### src/rtl/i2s_tx_serializer_if.sv
// FIFO read-side handshake between the CDC FIFO (master) and the I2S serializer (slave).
// First-word fall-through: pkt is valid whenever pktValid is high; readEN pops one word.
interface i2s_tx_serializer_if #(
    parameter int unsigned PKT_WIDTH = 16
);
    logic [PKT_WIDTH-1:0] pkt;
    logic                 pktValid;
    logic                 readEN;

    modport master (output pkt, output pktValid, input readEN);
    modport slave  (input pkt, input pktValid, output readEN);
endinterface

### src/rtl/i2s_tx_serializer.sv
// I2S transmitter: one mono sample per frame from the FIFO, sent MSB-first in both L and R slots.
// clk_i runs at twice the bit clock; serial state only advances on the cycles where sck is high.
module i2s_tx_serializer #(
    parameter int unsigned PKT_WIDTH  = 16,
    parameter int unsigned SLOT_WIDTH = 16,
    parameter int unsigned UCNT_WIDTH = 8
) (
    input  logic                  clk_i,
    input  logic                  rst_i,
    input  logic                  enable_i,
    i2s_tx_serializer_if.slave    fifo_if,
    output logic                  sck_o,
    output logic                  ws_o,
    output logic                  sd_o,
    output logic [UCNT_WIDTH-1:0] underrunCnt_o
);
    localparam int unsigned FRAME = 2 * SLOT_WIDTH;
    localparam int unsigned CNT_W = $clog2(FRAME);
    localparam int unsigned PAD   = SLOT_WIDTH - PKT_WIDTH;

    localparam logic [CNT_W-1:0] CNT_LAST  = CNT_W'(FRAME - 1);
    localparam logic [CNT_W-1:0] CNT_IDLE  = CNT_W'(FRAME - 2);
    localparam logic [CNT_W-1:0] CNT_SLOT  = CNT_W'(SLOT_WIDTH);
    localparam logic [CNT_W-1:0] CNT_WS_LO = CNT_W'(SLOT_WIDTH - 1);

    logic                  sckPhase_q, sckPhase_d;
    logic [CNT_W-1:0]      bitCnt_q,   bitCnt_d;
    logic                  ws_q,       ws_d;
    logic                  readEN_q,   readEN_d;
    logic [PKT_WIDTH-1:0]  hold_q,     hold_d;
    logic [SLOT_WIDTH-1:0] shift_q,    shift_d;
    logic [UCNT_WIDTH-1:0] ucnt_q,     ucnt_d;
    logic [CNT_W-1:0]      bitCntNext;

    always_comb begin
        sckPhase_d = ~sckPhase_q;
        bitCnt_d   = bitCnt_q;
        ws_d       = ws_q;
        readEN_d   = 1'b0;
        hold_d     = hold_q;
        shift_d    = shift_q;
        ucnt_d     = ucnt_q;
        bitCntNext = (bitCnt_q == CNT_LAST) ? '0 : bitCnt_q + 1'b1;

        // The pop strobe is always in a low-sck cycle, so capture never collides with a load.
        if (readEN_q) begin
            if (fifo_if.pktValid) begin
                hold_d = fifo_if.pkt;
            end else if (ucnt_q != '1) begin
                ucnt_d = ucnt_q + 1'b1;
            end
        end

        if (sckPhase_q) begin
            bitCnt_d = bitCntNext;
            ws_d     = (bitCntNext >= CNT_WS_LO) && (bitCntNext <= CNT_IDLE);
            readEN_d = (bitCntNext == CNT_LAST);
            if ((bitCntNext == '0) || (bitCntNext == CNT_SLOT)) begin
                shift_d = SLOT_WIDTH'(hold_q) << PAD;
            end else begin
                shift_d = {shift_q[SLOT_WIDTH-2:0], 1'b0};
            end
        end

        // Disabled looks exactly like reset, except the underrun count is kept.
        if (!enable_i) begin
            sckPhase_d = 1'b0;
            bitCnt_d   = CNT_IDLE;
            ws_d       = 1'b0;
            readEN_d   = 1'b0;
            hold_d     = '0;
            shift_d    = '0;
            ucnt_d     = ucnt_q;
        end
    end

    always_ff @(posedge clk_i) begin
        if (rst_i) begin
            sckPhase_q <= 1'b0;
            bitCnt_q   <= CNT_IDLE;
            ws_q       <= 1'b0;
            readEN_q   <= 1'b0;
            hold_q     <= '0;
            shift_q    <= '0;
            ucnt_q     <= '0;
        end else begin
            sckPhase_q <= sckPhase_d;
            bitCnt_q   <= bitCnt_d;
            ws_q       <= ws_d;
            readEN_q   <= readEN_d;
            hold_q     <= hold_d;
            shift_q    <= shift_d;
            ucnt_q     <= ucnt_d;
        end
    end

    assign sck_o          = sckPhase_q;
    assign ws_o           = ws_q;
    assign sd_o           = shift_q[SLOT_WIDTH-1];
    assign fifo_if.readEN = readEN_q;
    assign underrunCnt_o  = ucnt_q;
endmodule

### src/flat_wrapper.sv
// flat-port wrapper written by rule: the top's interface ports become plain ports
module i2s_tx_serializer_flat 
#(
    parameter int unsigned PKT_WIDTH  = 16,
    parameter int unsigned SLOT_WIDTH = 16,
    parameter int unsigned UCNT_WIDTH = 8
)
  (clk_i, rst_i, enable_i, sck_o, ws_o, sd_o, underrunCnt_o, fifo_if_pkt, fifo_if_pktValid, fifo_if_readEN);
  i2s_tx_serializer_if #(.PKT_WIDTH(PKT_WIDTH)) fifo_if_i ();
  input  logic clk_i;
  input  logic rst_i;
  input  logic enable_i;
  output logic sck_o;
  output logic ws_o;
  output logic sd_o;
  output logic [UCNT_WIDTH-1:0] underrunCnt_o;
  input wire logic [$bits(fifo_if_i.pkt)-1:0] fifo_if_pkt;
  input wire logic [$bits(fifo_if_i.pktValid)-1:0] fifo_if_pktValid;
  output wire logic [$bits(fifo_if_i.readEN)-1:0] fifo_if_readEN;
  assign fifo_if_i.pkt = fifo_if_pkt;
  assign fifo_if_i.pktValid = fifo_if_pktValid;
  assign fifo_if_readEN = fifo_if_i.readEN;
  i2s_tx_serializer #(.PKT_WIDTH(PKT_WIDTH), .SLOT_WIDTH(SLOT_WIDTH), .UCNT_WIDTH(UCNT_WIDTH)) u_core (.clk_i(clk_i), .rst_i(rst_i), .enable_i(enable_i), .fifo_if(fifo_if_i), .sck_o(sck_o), .ws_o(ws_o), .sd_o(sd_o), .underrunCnt_o(underrunCnt_o));
endmodule
### config.mk
export PLATFORM = asap7
export DESIGN_NAME = i2s_tx_serializer_flat
export DESIGN_NICKNAME = d
export VERILOG_FILES = /design/src/rtl/i2s_tx_serializer_if.sv /design/src/rtl/i2s_tx_serializer.sv /design/src/flat_wrapper.sv
export SDC_FILE = /design/constraint.sdc
export NUM_CORES = 1
export LEC_CHECK = 0
export ABC_AREA = 1
export BUFFER_PORTS_ARGS = -buffer_cell BUFx2_ASAP7_75t_R
export CORE_MARGIN = 1
export CORE_UTILIZATION = 25
export CORNER = TC
export CTS_CLUSTER_SIZE = 12
export DETAILED_ROUTE_END_ITERATION = 7
export PLACE_DENSITY = 0.43
export SETUP_SLACK_MARGIN = 50.0
export SYNTH_ARGS = -nofsm -noshare
export SYNTH_HDL_FRONTEND = slang
export SYNTH_SLANG_ARGS = --single-unit
### constraint.sdc
# times in ps, capacitances in fF
create_clock -name clk_i -period 200 [get_ports clk_i]
set_clock_uncertainty 5 [all_clocks]
set_input_delay 0 -clock clk_i [delete_from_list [all_inputs] [get_ports clk_i]]
set_output_delay 0 -clock clk_i [all_outputs]
set_load 1 [all_outputs]
; ---- After elaboration in Yosys (flattened, before gate mapping)
; Index checks and enable logic that the tools add are counted.
[classes]
n_addsub = 2
n_lt_le_gt_ge = 2
eq_ne = 4
mux = 2
bitwise_logic = 3
n_reduce_logical = 7
[op_table]
columns = cell, count
row1 = $mux 16, 1
row2 = $eq 5x5->1 const B, 3
row3 = $add 8x1->8 const B, 1
row4 = $ne 8x8->1 const B, 1
row5 = $add 5x1->5 const B, 1
row6 = $ge 5x4->1 const B, 1
row7 = $le 5x5->1 const B, 1
row8 = $logic_not 5->1, 1
row9 = $mux 5, 1
row10 = $reduce_and 4->1, 1
row11 = $not 1->1, 3
row12 = $reduce_or 3->1, 1
row13 = $reduce_and 2->1, 1
row14 = $reduce_or 2->1, 1
row15 = $logic_and 1x1->1, 1
row16 = $logic_or 1x1->1, 1
[totals]
register_bits = 48
inputBits = 20
output_inout_bits = 12
word_cells = 27

; ---- Longest topological paths before layout
; Gate-level depths: netlist (run 1).
[logic_depth]
ltp_word = 5
depth_mapped = 7
depth_no_buf = 6

; ---- Least setup slack after synthesis (run 1)
; Ideal clock, no wire load.
[synth_timing]
path_kind = reg2reg
startpoint = register u_core.ucnt_q[0], in the netlist u_core.underrunCnt_o[0]
endpoint = register u_core.ucnt_q[2], in the netlist u_core.underrunCnt_o[2]
setup_time_ps = 20.1
arrival_time_ps = 193.3
required_time_ps = 174.9
slack_ps = -18.5
path_stages_with_launch = 8
n_path_buf = 1
synth_period_minus_slack_ps = 218.5
cell_sequence = DFFHQNx1 > NOR2x2 > NAND2x2 > NOR2x2 > AOI21x1 > BUFx6f > AOI21x1 > NOR2x2
[synth_via]
elab_chain_cells = 2
word_cells_on_any_way = 3
classes_between = add/sub (1) / eq/ne (1) / reduce/logical (1)
[synth_lines]
columns = item, line
row1 = from (decl), i2s_tx_serializer.sv:32  ; logic [UCNT_WIDTH-1:0] ucnt_q, ucnt_d;
row2 = from (signal assigned), i2s_tx_serializer.sv:93  ; ucnt_q <= ucnt_d;
row3 = "parallel branches: the longest is 2 deep, another holds $add 8x1->8", -
; Parallel ways; which one is timed is not known.
; A chain may end at the register's enable or synchronous reset.

; ---- Worst setup path in the final report (run 1)
[layout_timing]
startpoint = register u_core.ucnt_q[1], in the netlist u_core.underrunCnt_o[1]
endpoint = register u_core.ucnt_q[2], in the netlist u_core.underrunCnt_o[2]
; The elaborated chain is that of the path after synthesis.

==> impl_results.md, run 1 <==
- Result of the run: finished, violations left
- Failing checks: setup timing
- CTS sink count: between 40 and 50
- Overall power after layout: 0.557 mW
- Filler cells: ~640
- GRT Total Usage: 0.0506
- Number of top-level design ports: 32
- Layout area overhead: 50.6%
- Switching power as a share of total power: 0.220
- Slowest cell on the critical path: DFFHQNx1_ASAP7_75t_R
- Wire length of the first global-routing pass: around 1100 um
- Final core utilization: 0.387
- Total placed cells including tap cells: 350
- Clock period minus final worst setup slack: 204 ps
- Area of the core region: approximately 120 um2
- Post-route standard cell area excluding fillers: 48.1 um2
- Clock Latency Late Sink: between 50 and 60 ps
- Starting density of the core: 0.257
- Via count: about 2,400
- Crit path launch type: flop
- Cell area after technology mapping: 31.9 um2
- Max IR drop VDD: ~12 mV
- Total net switching power: between 0.1 and 0.15 mW
- Mean instance size in the synthesized netlist: around 0.14 um2
- Pint: 0.435 mW
- H-tree levels: 2
- Summed negative setup slack over all endpoints: -18.3 ps
- Max-Cap Viols: 0
- Global route hottest layer: M2
- Share of the synthesized area in the top cell type: 0.438
- Unrepaired setup endpoints after global routing: yes
- Leftover overflow at the end of global routing: 0
- Total number of yosys warnings: 1
- Ant diodes: 0
- Relative contribution of sequential cells to total power: 0.513
- Crit path arrival time: approximately 250 ps
- Reg clk slew, reported paths: 26 ps
- Start point of the worst hold path: rst_i
- Placed cell area: 38.4 um2
- Most numerous cell on the critical path: NOR2x2_ASAP7_75t_R
- Pins Over Slew Limit: 0
- Total count of hold-check failures in the final report: 0
- Area leader, netlist: DFFHQNx1_ASAP7_75t_R
- Setup Viol. Count Final: 6
- Kind of critical path: flop to flop
- Path category of the worst min-delay check: input port to flop
- Fraction of layout cells with a size suffix above 1: 0.627
- Syn Nets: approximately 240
- Pin count of the biggest net entering global routing: 19
- Routed vias/inst: 5.54
- Areal power density over the cells: roughly 12,000 nW/um2
- Worst Setup Slack, final: -4.42 ps
- Die footprint: 177 um2
- Type of destination of the critical path: flop
- RD Place Congestion: about 0.5
- Cells along the critical path: NOR2x2, NAND2x2, NOR2x2, AOI21x1, BUFx6f, AO21x1, NOR2x2
- Launching instance or port of the critical path: u_core.underrunCnt_o[1]
- Fraction of the yosys area taken by sequential cells: 0.438
- M3 layer usage reported by global route: 0.104
- Detail Route Antenna Nets: 0
- Part of the total power dissipated in combinational logic: 0.110
- Required time of the critical path: about 250 ps
- Largest stage delay on the critical path: approximately 65 ps
- M4 layer usage reported by global route: 0.0128
- M2 Usage GRT: 0.107
- Root buffer cell: BUFx4_ASAP7_75t_R
- Tcrit/Tclk final: 1.02
- Synthesized instance count: roughly 220
- Commonest non-fill, non-tap cell in the layout: BUFx2_ASAP7_75t_R
- Horizontal die dimension: between 10 and 15 um
- P_leak: between 50 and 60 nW
- DRC violation total after the first TritonRoute iteration: 43
- Via count of the first global-routing pass: about 2,500
- Mean routed wirelength per cell: between 1.5 and 2 um
- Buffers on Ports: 31
- R2r startpoint: u_core.underrunCnt_o[1]
- Clock buffers created by TritonCTS: 5
- Highest-count cells in the layout ignoring fill and taps: 76 x BUFx2_ASAP7_75t_R, 48 x DFFHQNx1_ASAP7_75t_R, 43 x BUFx3_ASAP7_75t_R
- Number of placement rows: 41
- Dominant cells by area after synthesis: DFFHQNx1_ASAP7_75t_R 44%, OAI22x1_ASAP7_75t_R 7.3%, NAND2x1_ASAP7_75t_R 6.0%, OA211x2_ASAP7_75t_R 5.8%, AO21x1_ASAP7_75t_R 4.9%
- Final HPWL DP: around 430 um
- Largest fanout of any net on the critical path: 9
- Overall routed net length: 676 um
- Part of the power in the clock network: 0.378
- Remaining DRCs: 0
- Deepest clock path buffer count: 2
- Chip height: 13.3 um
- Worst Max-Slew Pin Slew: around 54 ps
- Pre-antenna DRT Iters: 3
- Final layout net count: ~380
- Count of non-filler cells in the finished layout: 441
- Register bit total from synthesis: 48
- Highest clock rate: roughly 5000 MHz
- Worst slew slack as a fraction of its limit: 0.832
- Number of different library cells in the post-synthesis netlist: 29
- CTS tree: done
-- per-layer routing --
metal | vias to the layer above | wire [um]
M7 | - | 0
M2 | 1308 | 280
M6 | 0 | 0
M4 | 29 | 27
M3 | 71 | 339
M1 | 1035 | -
M5 | 0 | 29
-- registers in the layout, indices dropped and copies added, names as in the netlist --
signal                 count
u_core.fifo_if.readEN      1
u_core.underrunCnt_o       8
u_core.sck_o               1
u_core.hold_q             16
u_core.bitCnt_q            5
u_core.ws_o                1
u_core.shift_q            16
-- metrics by stage --
step / hold WS [ps] / worst slack, ps
final: 5.03 / -4.42
after global placement: 27.2 / -6.99
after detailed placement: 27.0 / -8.87
after global routing: 6.39 / -13.1
after floorplan: 11.5 / -18.5
after CTS: 2.58 / -4.68
-- power groups by stage --
stage                     Combinational (mW)  Clock [mW]  Sequential, mW
final                                 0.0610       0.210           0.285
after global routing                  0.0643       0.223           0.285
after CTS                             0.0603       0.216           0.285
after detailed placement              0.0361           0           0.298
after global placement                0.0361           0           0.298
after floorplan                       0.0245           0           0.298
-- area by class of cell --
| type | count | area (um2) | share of cell area |
|---|---|---|---|
| clock buffers | 7 | 1.15 | 0.0239 |
| multi-input cells | 142 | 16.8 | 0.350 |
| well taps | 82 | 2.39 | 0.0497 |
| repair buffers | 140 | 12.4 | 0.258 |
| inverters | 22 | 1.33 | 0.0276 |
| flip-flops and latches | 48 | 14.0 | 0.291 |
-- path summary, 6_finish.rpt --
| path | depth (start not counted) | end | slack [ps] |
|---|---|---|---|
| setup / recovery | 7 | u_core.underrunCnt_o[2] | -4 |
| hold / removal | 5 | u_core.underrunCnt_o[7] | 5 |
| setup reg to reg | 7 | u_core.underrunCnt_o[2] | -4 |
| hold reg to reg | 1 | u_core.shift_q[0] | 46 |
-- cell families (layout without fill, tap and decap cells) --
kind of cell / Yosys count / after routing / synth area share
xor gates and xnor gates: 3 / 3 / 0.0151
AOI/OAI and AO/OA: 83 / 83 / 0.295
buffers and inverters: 34 / 169 / 0.0726
and+or+nand+nor: 56 / 56 / 0.179
DFF: 48 / 48 / 0.438
-- worst max-delay path: cells and delay by family (launching register included) --
family	cells	cell delay (ps)
compound gates	2	42
buf+inv	1	24
simple gates	4	57
flops	1	65
-- synthesized netlist by cell type --
cell	n
BUFx6f_ASAP7_75t_R	3
BUFx3_ASAP7_75t_R	2
INVx2_ASAP7_75t_R	6
AO21x2_ASAP7_75t_R	2
OAI21x1_ASAP7_75t_R	7
XOR2x2_ASAP7_75t_R	3
NAND3x1_ASAP7_75t_R	1
INVx4_ASAP7_75t_R	1
NOR2x1_ASAP7_75t_R	10
INVx1_ASAP7_75t_R	13
NOR3x1_ASAP7_75t_R	1
OAI22x1_ASAP7_75t_R	16
AO21x1_ASAP7_75t_R	18
OA22x2_ASAP7_75t_R	1
AOI21x1_ASAP7_75t_R	10
DFFHQNx1_ASAP7_75t_R	48
BUFx2_ASAP7_75t_R	6
AND2x2_ASAP7_75t_R	2
NAND2x2_ASAP7_75t_R	2
NOR2x2_ASAP7_75t_R	7
AND3x4_ASAP7_75t_R	1
BUFx4f_ASAP7_75t_R	1
INVx3_ASAP7_75t_R	2
OR3x2_ASAP7_75t_R	1
AND3x1_ASAP7_75t_R	7
OA21x2_ASAP7_75t_R	13
OA211x2_ASAP7_75t_R	16
NAND2x1_ASAP7_75t_R	22
OR3x1_ASAP7_75t_R	2
-- what timing repair did --
action | CTS | global route
pin swaps | 8 | 9
gates cloned | 6 | 0
setup endpoints to repair | 59 | 59
hold buffers | 55 | 0
hold endpoints to repair | 30 | 0
gates resized for setup | 45 | 12
setup buffers | 22 | 1
Power figures use the tool's default switching activity.
==> run 2, diff against run 1 <==
--- a/config.mk
+++ b/config.mk
@@ -12,7 +12,7 @@
 export CORNER = TC
 export CTS_CLUSTER_SIZE = 12
 export DETAILED_ROUTE_END_ITERATION = 7
-export PLACE_DENSITY = 0.43
+export PLACE_DENSITY = 0.42
 export SETUP_SLACK_MARGIN = 50.0
 export SYNTH_ARGS = -nofsm -noshare
 export SYNTH_HDL_FRONTEND = slang
==> constraint.sdc (replaced) <==
# times in ps, capacitances in fF
create_clock -name clk_i -period 190 [get_ports clk_i]
set_clock_uncertainty 5 [all_clocks]
set_input_delay 0 -clock clk_i [delete_from_list [all_inputs] [get_ports clk_i]]
set_output_delay 0 -clock clk_i [all_outputs]
set_load 1 [all_outputs]
==> impl_results.md, run 2 (same netlist as run 1, synthesis figures left out) <==
- Pre-antenna DRT Iters: 3
- Chip height: about 13 um
- Buffers on Ports: 31
- Areal power density over the cells: ~13,000 nW/um2
- Overall routed net length: around 640 um
- Ant diodes: 0
- Clock Latency Late Sink: 59 ps
- Result of the run: finished, violations left
- Via count: ~2,400
- Clock period minus final worst setup slack: just over 200 ps
- Worst slew slack as a fraction of its limit: 0.808
- Kind of critical path: flop to flop
- Reg area: 14.0 um2
- Clock buffers created by TritonCTS: 5
- Area of the core region: approximately 120 um2
- Tcrit/Tclk final: 1.07
- Pins Over Slew Limit: 0
- Root buffer cell: BUFx4_ASAP7_75t_R
- Type of destination of the critical path: flop
- Largest fanout of any net on the critical path: 4
- P_leak: ~53 nW
- Slowest cell on the critical path: DFFHQNx1_ASAP7_75t_R
- Wire length of the first global-routing pass: 1080 um
- Highest clock rate: 4940 MHz
- Via count of the first global-routing pass: around 2,500
- Fraction of layout cells with a size suffix above 1: 0.612
- DRC violation total after the first TritonRoute iteration: 20
- Crit path arrival time: about 250 ps
- Die footprint: 177 um2
- Min-Delay Path Depth: 5
- Crit path launch type: flop
- Highest-count cells in the layout ignoring fill and taps: 74 x BUFx2_ASAP7_75t_R, 48 x DFFHQNx1_ASAP7_75t_R, 44 x BUFx3_ASAP7_75t_R
- Worst Max-Slew Pin Slew: just over 60 ps
- Leftover overflow at the end of global routing: 0
- H-tree levels: 2
- Max-Cap Viols: 0
- Detail Route Antenna Nets: 0
- Reg clk slew, reported paths: around 27 ps
- Filler cells: about 660
- Summed negative setup slack over all endpoints: -103 ps
- Overall power after layout: approximately 0.63 mW
- Deepest clock path buffer count: 2
- Remaining DRCs: 0
- Setup Viol. Count Final: 24
- Max IR drop VDD: about 8 mV
- Most numerous cell on the critical path: NOR2x2_ASAP7_75t_R
- Cells along the critical path: NOR2x2, NAND2x2, NOR2x2, AOI21x1, BUFx3, AO21x2, NOR2x2
- Path category of the worst min-delay check: input port to flop
- Final layout net count: between 300 and 400
- CTS tree: done
- Final HPWL DP: ~430 um
- Routed vias/inst: between 5 and 6
- Largest stage delay on the critical path: roughly 65 ps
- RD Place Congestion: 0.497
- Number of placement rows: 41
- Area of the multi-input gates: ~16 um2
- Pin count of the biggest net entering global routing: 19
- Worst Setup Slack, final: -12.4 ps
- Unrepaired setup endpoints after global routing: yes
- CTS sink count: 48
- Commonest non-fill, non-tap cell in the layout: BUFx2_ASAP7_75t_R
- Number of top-level design ports: 32
- Starting density of the core: 0.257
- Depth of the most critical reg-to-reg path: 7
- Total count of hold-check failures in the final report: 0
- Required time of the critical path: roughly 230 ps
- Mean routed wirelength per cell: roughly 1.5 um
- Layout area overhead: 51.1%
- Horizontal die dimension: approximately 13 um
- GRT Total Usage: 0.0469
- Failing checks: setup timing
[run 2: cell count changes in the layout (fill, tap and decap cells not counted), sizes merged]
cell  change
BUF       +2
[run 2: metal layers]
| metal | up-vias | part of all wire | wire, um | global-route usage |
|---|---|---|---|---|
| M1 | 1038 | - | - | - |
| M5 | 0 | 0.040 | 26 | 0.0186 |
| M7 | - | 0 | 0 | 0 |
| M4 | 25 | 0.033 | 21 | 0.0125 |
| M3 | 49 | 0.49 | 317 | 0.0971 |
| M6 | 0 | 0 | 0 | 0 |
| M2 | 1281 | 0.43 | 278 | 0.101 |
[run 2: path summary, 6_finish.rpt]
check / start / to / slack (ps)
setup / recovery: u_core.underrunCnt_o[1] / u_core.underrunCnt_o[4] / -12
setup reg to reg: u_core.underrunCnt_o[1] / u_core.underrunCnt_o[4] / -12
hold reg to reg: u_core.shift_q[3] / u_core.shift_q[3] / 47
hold / removal: fifo_if_pktValid / u_core.underrunCnt_o[7] / 2
[run 2: timing repair]
action	4_1_cts	5_1_grt
endpoints found under the setup margin	59	59
gates cloned	3	0
pin swaps	12	19
endpoints found under the hold margin	29	0
resized for setup	29	13
hold buffers	54	0
setup buffers	17	6
[run 2: critical path, delay by kind of cell (launching register included)]
kind	cells	cell delay (ps)
buffers and inverters	1	25
and+or+nand+nor	4	54
DFF	1	65
AOI/OAI and AO/OA	2	44
[run 2: layout make-up]
class	count	share of cell area
timing repair buffer	141	0.261
sequential	48	0.290
clock buffer	8	0.0311
inverter	22	0.0272
multi-input combinational	142	0.341
tap	82	0.0496
[run 2: metrics by stage]
| step | worst slack (ps) | hold slack (ps) | area [um2] | cells | utilization |
|---|---|---|---|---|---|
| floorplan | -28.5 | 11.5 | 33.0 | 224 | - |
| global placement | -18.2 | 24.1 | 39.2 | 355 | 0.315 |
| detailed placement | -19.4 | 24.7 | 39.2 | 355 | 0.315 |
| CTS | -13.3 | 1.79 | 47.1 | 437 | 0.379 |
| global route | -21.5 | 1.60 | 48.2 | 443 | 0.388 |
| finish | -12.4 | 1.54 | 48.2 | 443 | 0.388 |
[run 2: power by group]
part           switching [mW]  leakage [nW]  internal (mW)
combinational          0.0272          40.8         0.0366
clock                   0.103          2.17          0.162
sequential            0.00151          10.5          0.299
total                   0.131          53.5          0.497
==> run 3, diff against run 2 <==
--- a/config.mk
+++ b/config.mk
@@ -12,7 +12,7 @@
 export CORNER = TC
 export CTS_CLUSTER_SIZE = 12
 export DETAILED_ROUTE_END_ITERATION = 7
-export PLACE_DENSITY = 0.42
+export PLACE_DENSITY = 0.52
 export SETUP_SLACK_MARGIN = 50.0
 export SYNTH_ARGS = -nofsm -noshare
 export SYNTH_HDL_FRONTEND = slang
==> impl_results.md, run 3 (same netlist as run 1, synthesis figures left out) <==
- Result of the run: finished, violations left
- Failing checks: setup timing
- Pin count of the biggest net entering global routing: 21
- Global route hottest layer: M2
- CTS sink count: between 40 and 50
- Unrepaired setup endpoints after global routing: yes
- Capture point of the worst reg-to-reg path: u_core.underrunCnt_o[2]
- Cells along the critical path: NOR2x2, NAND2x2, NOR2x2, AOI21x1, BUFx6f, AO21x1, NOR2x2
- Overall routed net length: 691 um
- Chip height: 13.3 um
- Leftover overflow at the end of global routing: 0
- Largest stage delay on the critical path: approximately 66 ps
- Via count of the first global-routing pass: around 2,500
- Worst Max-Slew Pin Slew: between 50 and 60 ps
- Path category of the worst min-delay check: input port to flop
- Worst Setup Slack, final: -14.5 ps
- Reg clk slew, reported paths: between 20 and 30 ps
- M3 layer usage reported by global route: 0.105
- Min-Delay Path Depth: 4
- GRT Total Usage: 0.0513
- Routed vias/inst: 5.55
- Deepest clock path buffer count: 2
- Buffers on Ports: 31
- Pre-antenna DRT Iters: 2
- Part of the total power dissipated in combinational logic: 0.126
- Total count of hold-check failures in the final report: 0
- Highest clock rate: between 4000 and 5000 MHz
- Horizontal die dimension: ~13 um
- R2r startpoint: u_core.underrunCnt_o[0]
- Wire length of the first global-routing pass: approximately 1200 um
- Commonest non-fill, non-tap cell in the layout: BUFx2_ASAP7_75t_R
- Clock Latency Late Sink: between 50 and 60 ps
- Summed negative setup slack over all endpoints: -167 ps
- Highest-count cells in the layout ignoring fill and taps: 74 x BUFx2_ASAP7_75t_R, 48 x DFFHQNx1_ASAP7_75t_R, 46 x BUFx3_ASAP7_75t_R
- Pint: 0.389 mW
- Max-Cap Viols: 0
- Largest fanout of any net on the critical path: 8
- Mean routed wirelength per cell: between 1.5 and 2 um
- Root buffer cell: BUFx4_ASAP7_75t_R
- H-tree levels: 2
- Via count: around 2,500
- Switching power as a share of total power: 0.250
- M2 Usage GRT: 0.111
- Worst-case register-to-register setup slack: -15 ps
- Area of the core region: about 120 um2
- Max IR drop VDD: just over 3 mV
- Sum of buffers and inverters on the critical path: 1
- Areal power density over the cells: approximately 11,000 nW/um2
- Detail Route Antenna Nets: 0
- Kind of critical path: flop to flop
- Setup Viol. Count Final: 28
- Worst slew slack as a fraction of its limit: 0.829
- RD Place Congestion: just under 0.5
- P_leak: between 50 and 60 nW
- End point of the most critical hold path: u_core.fifo_if.readEN
- Remaining DRCs: 0
- Slowest cell on the critical path: DFFHQNx1_ASAP7_75t_R
- Number of placement rows: 41
- Cell family with most CP delay: flip-flops
- Overall power after layout: just over 0.5 mW
- Type of destination of the critical path: flop
- Layout area overhead: 50.7%
- Depth of the most critical reg-to-reg path: 7
- Pins Over Slew Limit: 0
- Clock buffers created by TritonCTS: 5
- Ant diodes: 0
- Number of top-level design ports: 32
- Final HPWL DP: a little over 400 um
- Total net switching power: 0.129 mW
- CTS tree: done
- Required time of the critical path: roughly 240 ps
- DRC violation total after the first TritonRoute iteration: slightly above 40
- Part of the power in the clock network: 0.294
- Final layout net count: roughly 390
- Starting density of the core: 0.257
- M4 layer usage reported by global route: 0.0148
- Fraction of layout cells with a size suffix above 1: 0.619
- Relative contribution of sequential cells to total power: 0.580
- Final core utilization: 0.387
- Crit path arrival time: approximately 250 ps
- Start point of the worst hold path: enable_i
- Die footprint: 177 um2
- Most numerous cell on the critical path: NOR2x2_ASAP7_75t_R
- Clock period minus final worst setup slack: 205 ps
- Tcrit/Tclk final: 1.08
- Crit path launch type: flop
## run 3: cell count changes in the layout (fill, tap and decap cells not counted), moves of 2 or more
| cell | change |
|---|---|
| NAND2x2_ASAP7_75t_R | +2 |
| NAND2x1_ASAP7_75t_R | -2 |
| BUFx24_ASAP7_75t_R | -2 |
| BUFx3_ASAP7_75t_R | +2 |
| INVx3_ASAP7_75t_R | +2 |
## run 3: cell type report
| class | instances | area [um2] |
|---|---|---|
| flip-flops and latches | 48 | 14.0 |
| clock inverters | 2 | 0.146 |
| inverters | 22 | 1.33 |
| well taps | 82 | 2.39 |
| multi-input cells | 142 | 16.5 |
| clock buffers | 5 | 0.510 |
| repair buffers | 146 | 13.3 |
| fillers | 605 | 76.2 |
## run 3: worst register-to-register path: cells and delay by family (launching register included)
kind	cells	stage delay, ps
AND/OR/NAND/NOR	4	56
AO/OA/AOI/OAI	2	44
buffers and inverters	1	25
flip-flops	1	66
## run 3: how the worst max path moves through the flow
stage | startpoint | endpoint | depth (start not counted) | slack (ps)
floorplan | u_core.underrunCnt_o[0] | u_core.underrunCnt_o[2] | 7 | -28
global placement | u_core.underrunCnt_o[1] | u_core.underrunCnt_o[2] | 7 | -16
detailed placement | u_core.underrunCnt_o[1] | u_core.underrunCnt_o[2] | 7 | -17
CTS | u_core.underrunCnt_o[1] | u_core.underrunCnt_o[2] | 7 | -13
global route | u_core.underrunCnt_o[4] | u_core.underrunCnt_o[1] | 7 | -22
finish | u_core.underrunCnt_o[0] | u_core.underrunCnt_o[2] | 7 | -15
## run 3: power by group through the flow
stage                     clock network (mW)  logic (mW)  registers (mW)
after floorplan                            0      0.0258           0.314
after global placement                     0      0.0379           0.314
after detailed placement                   0      0.0381           0.314
after CTS                              0.155      0.0634           0.300
after global routing                   0.164      0.0683           0.300
final                                  0.153      0.0651           0.300
## run 3: layer usage
metal / wire length (um) / up-vias
M3: 341 / 86
M7: 0 / -
M4: 34 / 26
M6: 0 / 0
M5: 27 / 0
M1: - / 1047
M2: 289 / 1321
## run 3: per-stage QoR
step	hold WS (ps)	worst slack [ps]	instances	instance area (um2)
finish	3.65	-14.5	447	48.1
global route	1.55	-21.9	447	48.1
floorplan	11.5	-28.5	224	33.0
CTS	2.59	-13.4	442	47.0
global placement	27.7	-15.6	354	39.0
detailed placement	27.8	-17.5	354	39.0
## run 3: repair_timing
item                                    4_1_cts  5_1_grt
endpoints found under the hold margin        26        0
resized for setup                            45       12
endpoints found under the setup margin       59       59
hold buffers                                 54        0
pin swaps                                    15        8
cloned                                        7        0
setup buffers                                20        5
